==> config.mk <==
export PLATFORM = ihp-sg13g2
export DESIGN_NAME = execute_pipe
export DESIGN_NICKNAME = d
export VERILOG_FILES = /design/src/rtl/execute_pipe.sv
export SDC_FILE = /design/constraint.sdc
export NUM_CORES = 1
export LEC_CHECK = 0
export BUFFER_PORTS_ARGS = -buffer_cell sg13g2_buf_2
export CORE_ASPECT_RATIO = 0.8
export CORE_MARGIN = 18
export CORE_UTILIZATION = 40
export DETAILED_ROUTE_END_ITERATION = 7
export GPL_TIMING_DRIVEN = 0
export PLACE_DENSITY_LB_ADDON = 0.3
export SLEW_MARGIN = 0
export SYNTH_ARGS = -nofsm -noshare
export SYNTH_HDL_FRONTEND = slang
export SYNTH_SLANG_ARGS = --single-unit
export TNS_END_PERCENT = 50
==> constraint.sdc <==
create_clock -name clk -period 2.2 [get_ports clk]
set_input_delay 0.22 -clock clk [delete_from_list [all_inputs] [get_ports clk]]
set_output_delay 0.22 -clock clk [all_outputs]
set_load 0.02 [all_outputs]
==> src/rtl/execute_pipe.sv <==
// Multi-cycle execute unit: register file, valid/ready issue, one-cycle ALU ops
// and an iterative restoring divider producing one quotient bit per cycle.
module execute_pipe #(
    parameter int DATA_W = 8,
    parameter int REG_N = 4,
    localparam int ADDR_W = $clog2(REG_N)
) (
    input  logic              clk,
    input  logic              reset,
    input  logic              in_valid,
    output logic              in_ready,
    input  logic [2:0]        op_code,
    input  logic [ADDR_W-1:0] src_addr1,
    input  logic [ADDR_W-1:0] src_addr2,
    input  logic [ADDR_W-1:0] dest_addr,
    input  logic [DATA_W-1:0] imm,
    output logic [DATA_W-1:0] result,
    output logic              out_valid,
    output logic              flag_zero,
    output logic              flag_carry,
    output logic              flag_dz,
    input  logic [ADDR_W-1:0] rd_addr,
    output logic [DATA_W-1:0] rd_data
);
    localparam int CNT_W = $clog2(DATA_W);

    localparam logic [2:0] OP_ADD = 3'b000;
    localparam logic [2:0] OP_SUB = 3'b001;
    localparam logic [2:0] OP_MUL = 3'b010;
    localparam logic [2:0] OP_DIV = 3'b011;
    localparam logic [2:0] OP_REM = 3'b100;
    localparam logic [2:0] OP_AND = 3'b101;
    localparam logic [2:0] OP_XOR = 3'b110;
    localparam logic [2:0] OP_LDI = 3'b111;

    typedef enum logic [1:0] {IDLE, ALU, DIV, DONE} state_t;

    state_t state, next_state;

    logic [DATA_W-1:0] regs [REG_N];
    logic [DATA_W-1:0] a_q, b_q, imm_q;
    logic [2:0]        op_q;
    logic [ADDR_W-1:0] dest_q;
    logic [DATA_W-1:0] quo_q, rem_q;
    logic [CNT_W-1:0]  cnt_q;

    logic              accept, to_div, div_last;
    logic [DATA_W:0]   sum;
    logic [2*DATA_W-1:0] prod;
    logic [DATA_W-1:0] alu_r;
    logic              alu_c, alu_dz;
    logic [DATA_W:0]   rem_shift;
    logic              rem_ge;
    logic [DATA_W-1:0] rem_next, quo_next;
    logic              wb_en, wb_c, wb_dz;
    logic [DATA_W-1:0] wb_data;

    assign in_ready  = !reset && (state == IDLE || state == DONE);
    assign accept    = in_valid && in_ready;
    assign to_div    = (op_code == OP_DIV || op_code == OP_REM) && (regs[src_addr2] != '0);
    assign out_valid = (state == DONE);
    assign rd_data   = regs[rd_addr];
    assign div_last  = (cnt_q == CNT_W'(DATA_W - 1));

    always_ff @(posedge clk) begin
        if (reset) state <= IDLE;
        else       state <= next_state;
    end

    always_comb begin
        next_state = state;
        case (state)
            IDLE, DONE: begin
                if (accept)              next_state = to_div ? DIV : ALU;
                else if (state == DONE)  next_state = IDLE;
            end
            ALU:     next_state = DONE;
            DIV:     if (div_last) next_state = DONE;
            default: next_state = IDLE;
        endcase
    end

    // Only DIV/REM with a zero divisor reach the ALU, so those cases are the dz results
    always_comb begin
        alu_r  = '0;
        alu_c  = 1'b0;
        alu_dz = 1'b0;
        sum    = {1'b0, a_q} + {1'b0, b_q};
        prod   = {{DATA_W{1'b0}}, a_q} * {{DATA_W{1'b0}}, b_q};
        case (op_q)
            OP_ADD: begin alu_r = sum[DATA_W-1:0]; alu_c = sum[DATA_W]; end
            OP_SUB: begin alu_r = a_q - b_q; alu_c = (a_q < b_q); end
            OP_MUL: begin alu_r = prod[DATA_W-1:0]; alu_c = |prod[2*DATA_W-1:DATA_W]; end
            OP_DIV: begin alu_r = '1; alu_dz = 1'b1; end
            OP_REM: begin alu_r = a_q; alu_dz = 1'b1; end
            OP_AND: alu_r = a_q & b_q;
            OP_XOR: alu_r = a_q ^ b_q;
            OP_LDI: alu_r = imm_q;
            default: alu_r = '0;
        endcase
    end

    // Restoring step; the subtraction is exact modulo 2^DATA_W whenever it is taken
    always_comb begin
        rem_shift = {rem_q, quo_q[DATA_W-1]};
        rem_ge    = (rem_shift >= {1'b0, b_q});
        rem_next  = rem_ge ? (rem_shift[DATA_W-1:0] - b_q) : rem_shift[DATA_W-1:0];
        quo_next  = {quo_q[DATA_W-2:0], rem_ge};
    end

    always_comb begin
        wb_en   = 1'b0;
        wb_data = alu_r;
        wb_c    = alu_c;
        wb_dz   = alu_dz;
        if (state == ALU) begin
            wb_en = 1'b1;
        end else if (state == DIV && div_last) begin
            wb_en   = 1'b1;
            wb_data = (op_q == OP_DIV) ? quo_next : rem_next;
            wb_c    = 1'b0;
            wb_dz   = 1'b0;
        end
    end

    always_ff @(posedge clk) begin
        if (reset) begin
            for (int i = 0; i < REG_N; i++) regs[i] <= '0;
            a_q        <= '0;
            b_q        <= '0;
            imm_q      <= '0;
            op_q       <= '0;
            dest_q     <= '0;
            quo_q      <= '0;
            rem_q      <= '0;
            cnt_q      <= '0;
            result     <= '0;
            flag_zero  <= 1'b1;
            flag_carry <= 1'b0;
            flag_dz    <= 1'b0;
        end else begin
            if (accept) begin
                a_q    <= regs[src_addr1];
                b_q    <= regs[src_addr2];
                imm_q  <= imm;
                op_q   <= op_code;
                dest_q <= dest_addr;
                quo_q  <= regs[src_addr1];
                rem_q  <= '0;
                cnt_q  <= '0;
            end else if (state == DIV) begin
                quo_q <= quo_next;
                rem_q <= rem_next;
                cnt_q <= cnt_q + 1'b1;
            end
            if (wb_en) begin
                regs[dest_q] <= wb_data;
                result       <= wb_data;
                flag_zero    <= (wb_data == '0);
                flag_carry   <= wb_c;
                flag_dz      <= wb_dz;
            end
        end
    end
endmodule

==> impl_metrics.toml, run 1 <==
[layout]
finish.utilization_pct = 53.9
drive_gt1_share_pct = 15.7
final_cell_mix = "buf_1 (230), nand2_1 (153), o21ai_1 (102)"
final_common_cell = "buf_1"
nNetsFinal = 1508
antenna_cells = 0
fin_area_um2 = 19800
area_delta_synth_final_pct = 31.5
n_fill_cell = 2114

[global_route]
grt_pass1_vias = 8984
antenna_found_initial = 0
grt_max_degree = 17
grt_usage_pct = 10.2
grt_pass1_wl_um = 62700
overflow = 0

[hold_path]
hold_path.class = "primary input to register"

[detailed_routing]
drc = 0
firstDrtPassIters = 5
top_layer = "Metal5"
via_per_inst = 6.26
route.layer.metal2.wl_um = 19600
drt_wl_total_um = 42400
vias = 9310
ant_nets = 0
metal3_length_um = 20100
drtIter0Drc = 691
wl_per_cell_um = 28.5
dr_wl_metal4_um = 2610

[floorplanning]
rows = 45
fp.coreArea_um2 = 36800
top_level_ports = 43
fp.dieH_um = 210
dieArea_um2 = 53100
initial_core_util_pct = 41.0
tapCellCount = 0
die_w_um = 253

[logic_synthesis]
synth_seq_cells = 93
yosys_warnings = 1
syn_inst = 1121
synth-seq-area-share_pct = 30.2
netlist_area_um2 = 15100
syn_area_per_cell_um2 = 13.5
yosysUniqueCellTypes = 32

[sta]
setup_ws_ns = -0.214
worstMarginPinSlew_ns = 0.449
slew_headroom_pct = 82.1
fmax_ghz = 0.414
report.final.slew_viol_count = 0
rsz0062_at_grt = "true"
hold_slack_ns = 0.0742
worst_clock_skew_ns = 0.0119
fin_crit_ns = 2.41
drv_fanout = 1
period_share_pct = 110
hold_viol = 0
setup_tns_ns = -1.95
finalSetupViolCount = 22

[clock_tree]
cts_buffer_depth = 2
clock_sinks = 93
clkLatencyLatePin_ns = 0.31
cts_root_buffer = "buf_8"
path_clk_slew_ns = 0.03
holdBufCountCts = 0
tritoncts = "built"
htree_levels = 4
cts_buffers = 17

[worst_setup_path]
endpoint_kind = "register"
path_buf_inv = 4
critPathTopFamily = "XOR/XNOR gates"
critPathMostFrequentCell = "xnor2_1"
critPathKind = "register to register"
cp_slowest_cell = "a221oi_1"
cp_max_fo = 5
path_cells = "buf_8 -> buf_1 -> xor2_1 -> a221oi_1 -> a21o_1 -> nand2_2 -> xnor2_1 -> xnor2_1 -> xnor2_1 -> xor2_1 -> xor2_1 -> buf_2 -> xnor2_1 -> a221oi_1 -> buf_2 -> mux2_1"
critPathLaunchType = "register"
critPathRequiredTime_ns = 2.38
critPathMaxStageDelay_ns = 0.22
arrival_ns = 2.59

[pwr]
ir_worst_vdd_v = 0.00872
p_per_area_nw_per_um2 = 224
p_leak_uw = 1.19

[placed_design]
place_ws_ns = -0.737
gp_congestion = 0.521
portBuffers = 35
hpwlAfterDp_um = 31800
place_area_um2 = 16600

[run]
cap_violations = 0

[outcome]
violations = "fanout limit, setup timing"
outcome = "complete, but fails checks"
==> flip-flops by register name, indices dropped and copies added, names as in the netlist, 8 cells and up <==
register,flops
imm_q,8
rem_q,8
a_q,8
regs,32
b_q,8
result,8
quo_q,8
==> logic make-up (layout without fill, tap and decap cells) <==
family	count (synthesis)	count (layout)	synth area share, %
muxes	39	39	7.87
xor gates and xnor gates	102	102	9.82
DFF	93	93	30.2
other	1	93	0.0481
and+or+nand+nor	518	518	28.7
buffers and inverters	121	395	6.59
AOI/OAI and AO/OA	247	247	16.7
==> timing repair <==
| item | CTS | global route |
|---|---|---|
| setup buffers | 133 | 37 |
| pin swaps | 84 | 52 |
| setup endpoints to repair | 48 | 57 |
| resized for setup | 169 | 60 |
| hold endpoints to repair | 0 | 0 |
==> layer usage <==
metal   track usage (%)  vias up
Metal5                0        -
Metal4            0.179       13
Metal3             17.7      415
Metal2             23.4     4306
Metal1                -     4576
==> final cells by class <==
| cell class | count | area (µm²) | area share (%) |
|---|---|---|---|
| buffer | 94 | 1060 | 5.35 |
| clock buffer | 17 | 749 | 3.78 |
| clock inverter | 3 | 16.3 | 0.0823 |
| inverter | 20 | 132 | 0.668 |
| multi-input combinational | 906 | 9860 | 49.7 |
| sequential | 93 | 4570 | 23.1 |
| tie | 93 | 675 | 3.40 |
| timing repair buffer | 261 | 2760 | 13.9 |
==> worst register-to-register path: stages, from the launching register on <==
cell and delay [ns]:
dfrbpq_1 0.18, buf_8 0.09, buf_1 0.08, xor2_1 0.10, a221oi_1 0.22, a21o_1 0.14, nand2_2 0.06, xnor2_1 0.14
xnor2_1 0.15, xnor2_1 0.13, xor2_1 0.17, xor2_1 0.14, buf_2 0.13, xnor2_1 0.09, a221oi_1 0.20, buf_2 0.17
mux2_1 0.11
==> synth_stat cells (all sizes together) <==
cell type | instances | share of area [%]
nand2 | 192 | 9.4
o21ai | 102 | 6.1
buf | 101 | 5.9
dfrbpq | 93 | 30
nor2 | 88 | 4.2
a21oi | 74 | 4.5
xnor2 | 67 | 6.4
nand2b | 54 | 3.2
and2 | 39 | 2.3
xor2 | 35 | 3.4
nor2b | 32 | 1.9
nor3 | 31 | 1.9
a221oi | 30 | 2.9
a21o | 25 | 2.1
mux4 | 24 | 6.1
nand3 | 24 | 1.4
inv | 20 | 0.72
a22oi | 16 | 1.2
nor4 | 16 | 1.2
or2 | 16 | 0.96
mux2 | 15 | 1.8
nand4 | 11 | 0.79
nand3b | 7 | 0.59
and3 | 4 | 0.34
or3 | 3 | 0.25
and4 | 1 | 0.096
tiehi | 1 | 0.048
==> metrics by stage <==
stage / total power (µW) / instances
global placement: 2770 / 1248
global route: 4580 / 1487
finish: 4450 / 1487
floorplan: 2660 / 1213
CTS: 4440 / 1462
detailed placement: 2800 / 1315
==> report_power, final <==
part | switching (µW) | total (µW) | internal [µW]
Clock | 533 | 1630 | 1090
Combinational | 266 | 448 | 182
Sequential | 20.9 | 2370 | 2350
Total | 820 | 4450 | 3620
==> path summary, 6_finish.rpt <==
kind | slack, ns | to | start | depth (start not counted)
min reg2reg | 0.30 | result[5] | result[5] | 2
max | -0.21 | regs[1][7] | a_q[2] | 16
min | 0.07 | imm_q[0] | imm[0] | 3
max reg2reg | -0.21 | regs[1][7] | a_q[2] | 16
(Power assumes the default switching activity.)
==> inputs of run 2 (changes only) <==
- SETUP_SLACK_MARGIN: not set -> 0.4
==> run 2 against run 1 <==
Effect of this change: the flow still finishes with violations (fanout limit, setup timing); routed wire length fell by 3.0%; first-iteration DRC count grew 7.7%; flip-flop and latch count unchanged; die area unchanged; power up 0.63%; fmax fell by 1.3%; cell count is 2.3% lower; sequential share of layout area grew 0.28 points; count of clock-buffer cells in the layout is the same; highest routed layer unchanged.
==> impl_metrics.toml, run 2 (synthesized netlist as in run 1, its figures left out) <==
[detailed_routing]
metal3_length_um = 19900
top_layer = "Metal5"
dr_wl_metal4_um = 2090
firstDrtPassIters = 5
wl_per_cell_um = 28.3
drtIter0Drc = 744
vias = 9012
via_per_inst = 6.20
route.layer.metal2.wl_um = 19000
drt_wl_total_um = 41200
drc = 0
ant_nets = 0

[clock_tree]
clkLatencyLatePin_ns = 0.30
clock_sinks = 93
cts_buffer_depth = 2
path_clk_slew_ns = 0.03
htree_levels = 4
cts_root_buffer = "buf_8"
cts_buffers = 17
tritoncts = "built"

[layout]
final_common_cell = "buf_1"
finish.utilization_pct = 53.1
final_cell_mix = "buf_1 (189), nand2_1 (137), o21ai_1 (102)"
regMostFlops = "regs"
nNetsFinal = 1474
final_cells = 1453
antenna_cells = 0
area_delta_synth_final_pct = 29.6
largest_reg_flops = 32
drive_gt1_share_pct = 17.1
n_fill_cell = 2130

[sta]
finalSetupViolCount = 17
fin_crit_ns = 2.44
setup_ws_ns = -0.245
hold_viol = 0
fmax_ghz = 0.409
period_share_pct = 111
rsz0062_at_grt = "true"
report.final.slew_viol_count = 0
worst_clock_skew_ns = 0.0135
slew_headroom_pct = 83.0
worstMarginPinSlew_ns = 0.427
drv_fanout = 1

[global_route]
grt_usage_pct = 10.1
grt_pass1_wl_um = 61800
grt_pass1_vias = 8848
overflow = 0
antenna_found_initial = 0
grt_max_degree = 17

[floorplanning]
dieArea_um2 = 53100
fp.coreArea_um2 = 36800
initial_core_util_pct = 41.0
fp.dieH_um = 210
top_level_ports = 43
rows = 45
die_w_um = 253
tapCellCount = 0

[worst_setup_path]
worstReg2RegEnd = "flag_carry"
rr_startpoint = "b_q[6]"
worstSetupEndpoint = "flag_carry"
critPathRequiredTime_ns = 2.38
cp_max_fo = 8
arrival_ns = 2.62
r2r_setup_slack_ns = -0.24
r2r_cells = 20
critPathKind = "register to register"
critPathLaunchType = "register"
endpoint_kind = "register"
crit_start = "b_q[6]"

[hold_path]
hold_path.class = "primary input to register"

[placed_design]
gp_congestion = 0.508
place_ws_ns = -0.667
portBuffers = 35
hpwlAfterDp_um = 31500
dp.cells = 1315

[pwr]
ir_worst_vdd_v = 0.00805
p_per_area_nw_per_um2 = 229
p_leak_uw = 1.20

[outcome]
outcome = "complete, but fails checks"
violations = "fanout limit, setup timing"

[run]
cap_violations = 0
==> run 2: worst min-delay path by stage <==
| stage | from | endpoint | slack, ns | depth (start not counted) |
|---|---|---|---|---|
| 2_1_floorplan | imm_q[0] | imm_q[0] | 0.28 | 2 |
| 3_3_place_gp | result[5] | result[5] | 0.29 | 2 |
| 3_5_place_dp | result[0] | result[0] | 0.29 | 2 |
| 4_1_cts | imm[0] | imm_q[0] | 0.04 | 3 |
| 5_1_grt | imm[7] | imm_q[7] | 0.03 | 3 |
| 6_report | imm[0] | imm_q[0] | 0.08 | 3 |
==> run 2: where the power goes <==
part           switching [µW]  total (µW)  internal, µW
registers                20.8        2370          2350
logic                     277         474           197
clock network             535        1630          1090
total                     833        4470          3640
==> run 2: stage by stage <==
stage,TNS [ns],area [µm²],total power [µW],hold WS [ns]
after floorplan,0,15900,2660,0.275
after global placement,-3.06,16200,2770,0.288
after detailed placement,-19.86,16700,2800,0.293
after CTS,-1.03,19300,4470,0.0435
after global routing,-5.87,19600,4610,0.0285
final,-1.96,19600,4470,0.0767
==> run 2: what timing repair did <==
action	in CTS	in global routing
gates cloned	0	0
resized for setup	192	29
setup buffers	99	19
setup endpoints to repair	77	76
pin swaps	73	32
hold buffers	0	0
==> run 2: layer usage <==
layer   global-route usage, %  vias to the layer above
Metal4                  0.147                       15
Metal2                   22.8                     4105
Metal1                      -                     4510
Metal5                 0.0902                        -
Metal3                   17.8                      382
==> run 2: area by class of cell <==
type	instances	area (µm²)	share of cell area, %
Tie cell	93	675	3.45
Clock inverter	3	16.3	0.0835
Sequential cell	93	4560	23.3
Multi-Input combinational cell	906	9890	50.6
Inverter	20	127	0.650
Timing Repair Buffer	220	2400	12.3
Clock buffer	17	749	3.83
Buffer	101	1120	5.75
==> run 2: worst max-delay path: stages (launching register included) <==
cell and delay (ns):
dfrbpq_1 0.18, buf_4 0.12, buf_2 0.10, buf_2 0.13, nand2_1 0.08, xnor2_1 0.12
xnor2_1 0.18, xnor2_1 0.14, buf_1 0.08, buf_1 0.07, buf_1 0.06, buf_1 0.07
buf_1 0.07, buf_1 0.06, nor3_1 0.08, a21oi_1 0.06, a21oi_1 0.09, o21ai_1 0.08
nor4_2 0.19, nand2b_1 0.18, a21o_1 0.18
==> inputs of run 3 (changes only) <==
- PLACE_DENSITY_LB_ADDON: 0.3 -> 0.2
==> run 3 against run 2 <==
Effect of this change: the flow still finishes with violations (fanout limit, setup timing); setup slack got worse by 0.038 ns; clock skew down 0.0061 ns; count of clock-buffer cells in the layout rose by 12; sequential power hardly changed; global-route usage is 0.33 points higher; critical path type unchanged; largest power group unchanged.
==> impl_metrics.toml, run 3 (synthesized netlist as in run 1, its figures left out) <==
[sta]
slew_headroom_pct = 80.9
report.final.slew_viol_count = 0
drv_fanout = 1
setup_ws_ns = -0.283
finalSetupViolCount = 18
fin_crit_ns = 2.48
worstMarginPinSlew_ns = 0.478
rsz0062_at_grt = "true"
worst_clock_skew_ns = 0.00737
period_share_pct = 113
fmax_ghz = 0.403
hold_viol = 0

[global_route]
grt_pass1_vias = 8989
grt_max_degree = 17
gr-usage-metal4_pct = 0.244
grt_use_metal3_pct = 18.9
overflow = 0
grt.busiest_layer = "Metal2"
grt_usage_pct = 10.4
use_metal2_pct = 22.8
grt_pass1_wl_um = 63500
antenna_found_initial = 0

[clock_tree]
htree_levels = 4
tritoncts = "built"
cts_buffers = 17
path_clk_slew_ns = 0.03
clkLatencyLatePin_ns = 0.30
holdBufCountCts = 0
clock_sinks = 93
cts_root_buffer = "buf_8"
cts_buffer_depth = 2

[run]
cap_violations = 0

[layout]
drive_gt1_share_pct = 18.4
largest_reg_flops = 32
nNetsFinal = 1473
final_cell_mix = "buf_1 (187), nand2_1 (137), o21ai_1 (102)"
regMostFlops = "regs"
final_common_cell = "buf_1"
finish.utilization_pct = 53.6
n_fill_cell = 2095
area_delta_synth_final_pct = 30.9
antenna_cells = 0

[worst_setup_path]
r2r_cells = 15
cp_slowest_cell = "xor2_1"
critPathTopFamily = "XOR/XNOR gates"
path_buf_inv = 3
arrival_ns = 2.66
worstReg2RegEnd = "regs[3][7]"
endpoint_kind = "register"
r2r_setup_slack_ns = -0.28
cp_max_fo = 5
critPathLaunchType = "register"
critPathMaxStageDelay_ns = 0.24
rr_startpoint = "b_q[7]"
critPathMostFrequentCell = "xnor2_1"
critPathKind = "register to register"
path_cells = "buf_8 -> buf_16 -> xor2_1 -> a221oi_1 -> a21o_1 -> nand2_2 -> xnor2_1 -> xnor2_1 -> xnor2_1 -> xor2_1 -> xor2_1 -> xnor2_1 -> a221oi_1 -> buf_2 -> a21o_1"
critPathRequiredTime_ns = 2.38

[placed_design]
place_ws_ns = -0.703
gp_congestion = 0.503
hpwlAfterDp_um = 32900
portBuffers = 35

[detailed_routing]
via_per_inst = 6.11
ant_nets = 0
drc = 0
wl_per_cell_um = 29.2
drtIter0Drc = 641
vias = 8943
firstDrtPassIters = 5
drt_wl_total_um = 42800

[floorplanning]
fp.dieH_um = 210
dieArea_um2 = 53100
tapCellCount = 0
top_level_ports = 43
die_w_um = 253
fp.coreArea_um2 = 36800
rows = 45
initial_core_util_pct = 41.0

[pwr]
ir_worst_vdd_v = 0.0172
p_leak_uw = 1.19
p_per_area_nw_per_um2 = 232

[outcome]
outcome = "complete, but fails checks"
violations = "fanout limit, setup timing"

[hold_path]
hold_end = "imm_q[1]"
holdPathStages = 3
hold_start = "imm[1]"
hold_path.class = "primary input to register"
-- run 3: what timing repair did --
item / 4_1_cts / 5_1_grt
pin swaps: 71 / 35
gates resized for setup: 191 / 48
setup buffers: 100 / 17
setup endpoints to repair: 84 / 77
-- run 3: final cells by class --
| cell class | instances | area [µm²] | area share [%] |
|---|---|---|---|
| clock inverter | 3 | 16.3 | 0.0827 |
| timing repair buffer | 219 | 2480 | 12.6 |
| sequential | 93 | 4570 | 23.1 |
| tie | 93 | 675 | 3.42 |
| multi-input combinational | 906 | 9950 | 50.4 |
| inverter | 20 | 116 | 0.588 |
| buffer | 101 | 1100 | 5.58 |
| clock buffer | 29 | 836 | 4.24 |
-- run 3: metrics by stage --
| step | TNS [ns] | cells | total power, µW | cell area, µm² | hold WS, ns |
|---|---|---|---|---|---|
| floorplan | 0 | 1213 | 2660 | 15900 | 0.275 |
| global placement | -4.78 | 1248 | 2780 | 16200 | 0.284 |
| detailed placement | -19.33 | 1315 | 2810 | 16700 | 0.292 |
| CTS | -1.77 | 1447 | 4570 | 19300 | 0.0614 |
| global route | -6.38 | 1464 | 4700 | 19700 | 0.0589 |
| finish | -2.86 | 1464 | 4580 | 19700 | 0.0834 |
-- run 3: routing by layer --
layer	vias to the layer above	routed length, µm	share of wire [%]
Metal1	4507	-	-
Metal5	-	185	0.43
Metal4	9	1980	4.6
Metal3	310	21100	49
Metal2	4117	19500	46
-- run 3: worst register-to-register path: cells and delay by family, from the launching register on --
family	cells	stage delay, ns
AO/OA/AOI/OAI	4	0.67
XOR/XNOR	7	1.09
buffers and inverters	3	0.34
flip-flops	1	0.20
AND/OR/NAND/NOR	1	0.06
-- run 3: worst max-delay path by stage --
stage	from	to	slack (ns)	cells after the start
global route	b_q[7]	regs[0][7]	-0.45	15
CTS	b_q[4]	regs[3][7]	-0.22	16
finish	b_q[7]	regs[3][7]	-0.28	15
detailed placement	b_q[2]	regs[3][7]	-0.70	15
global placement	b_q[3]	regs[3][7]	-0.37	14
floorplan	a_q[2]	regs[3][7]	0.23	14
-- run 3: report_power, final --
group	internal (µW)	switching (µW)	total [µW]
Clock	1150	564	1720
Sequential	2350	21.2	2370
Combinational	203	285	488
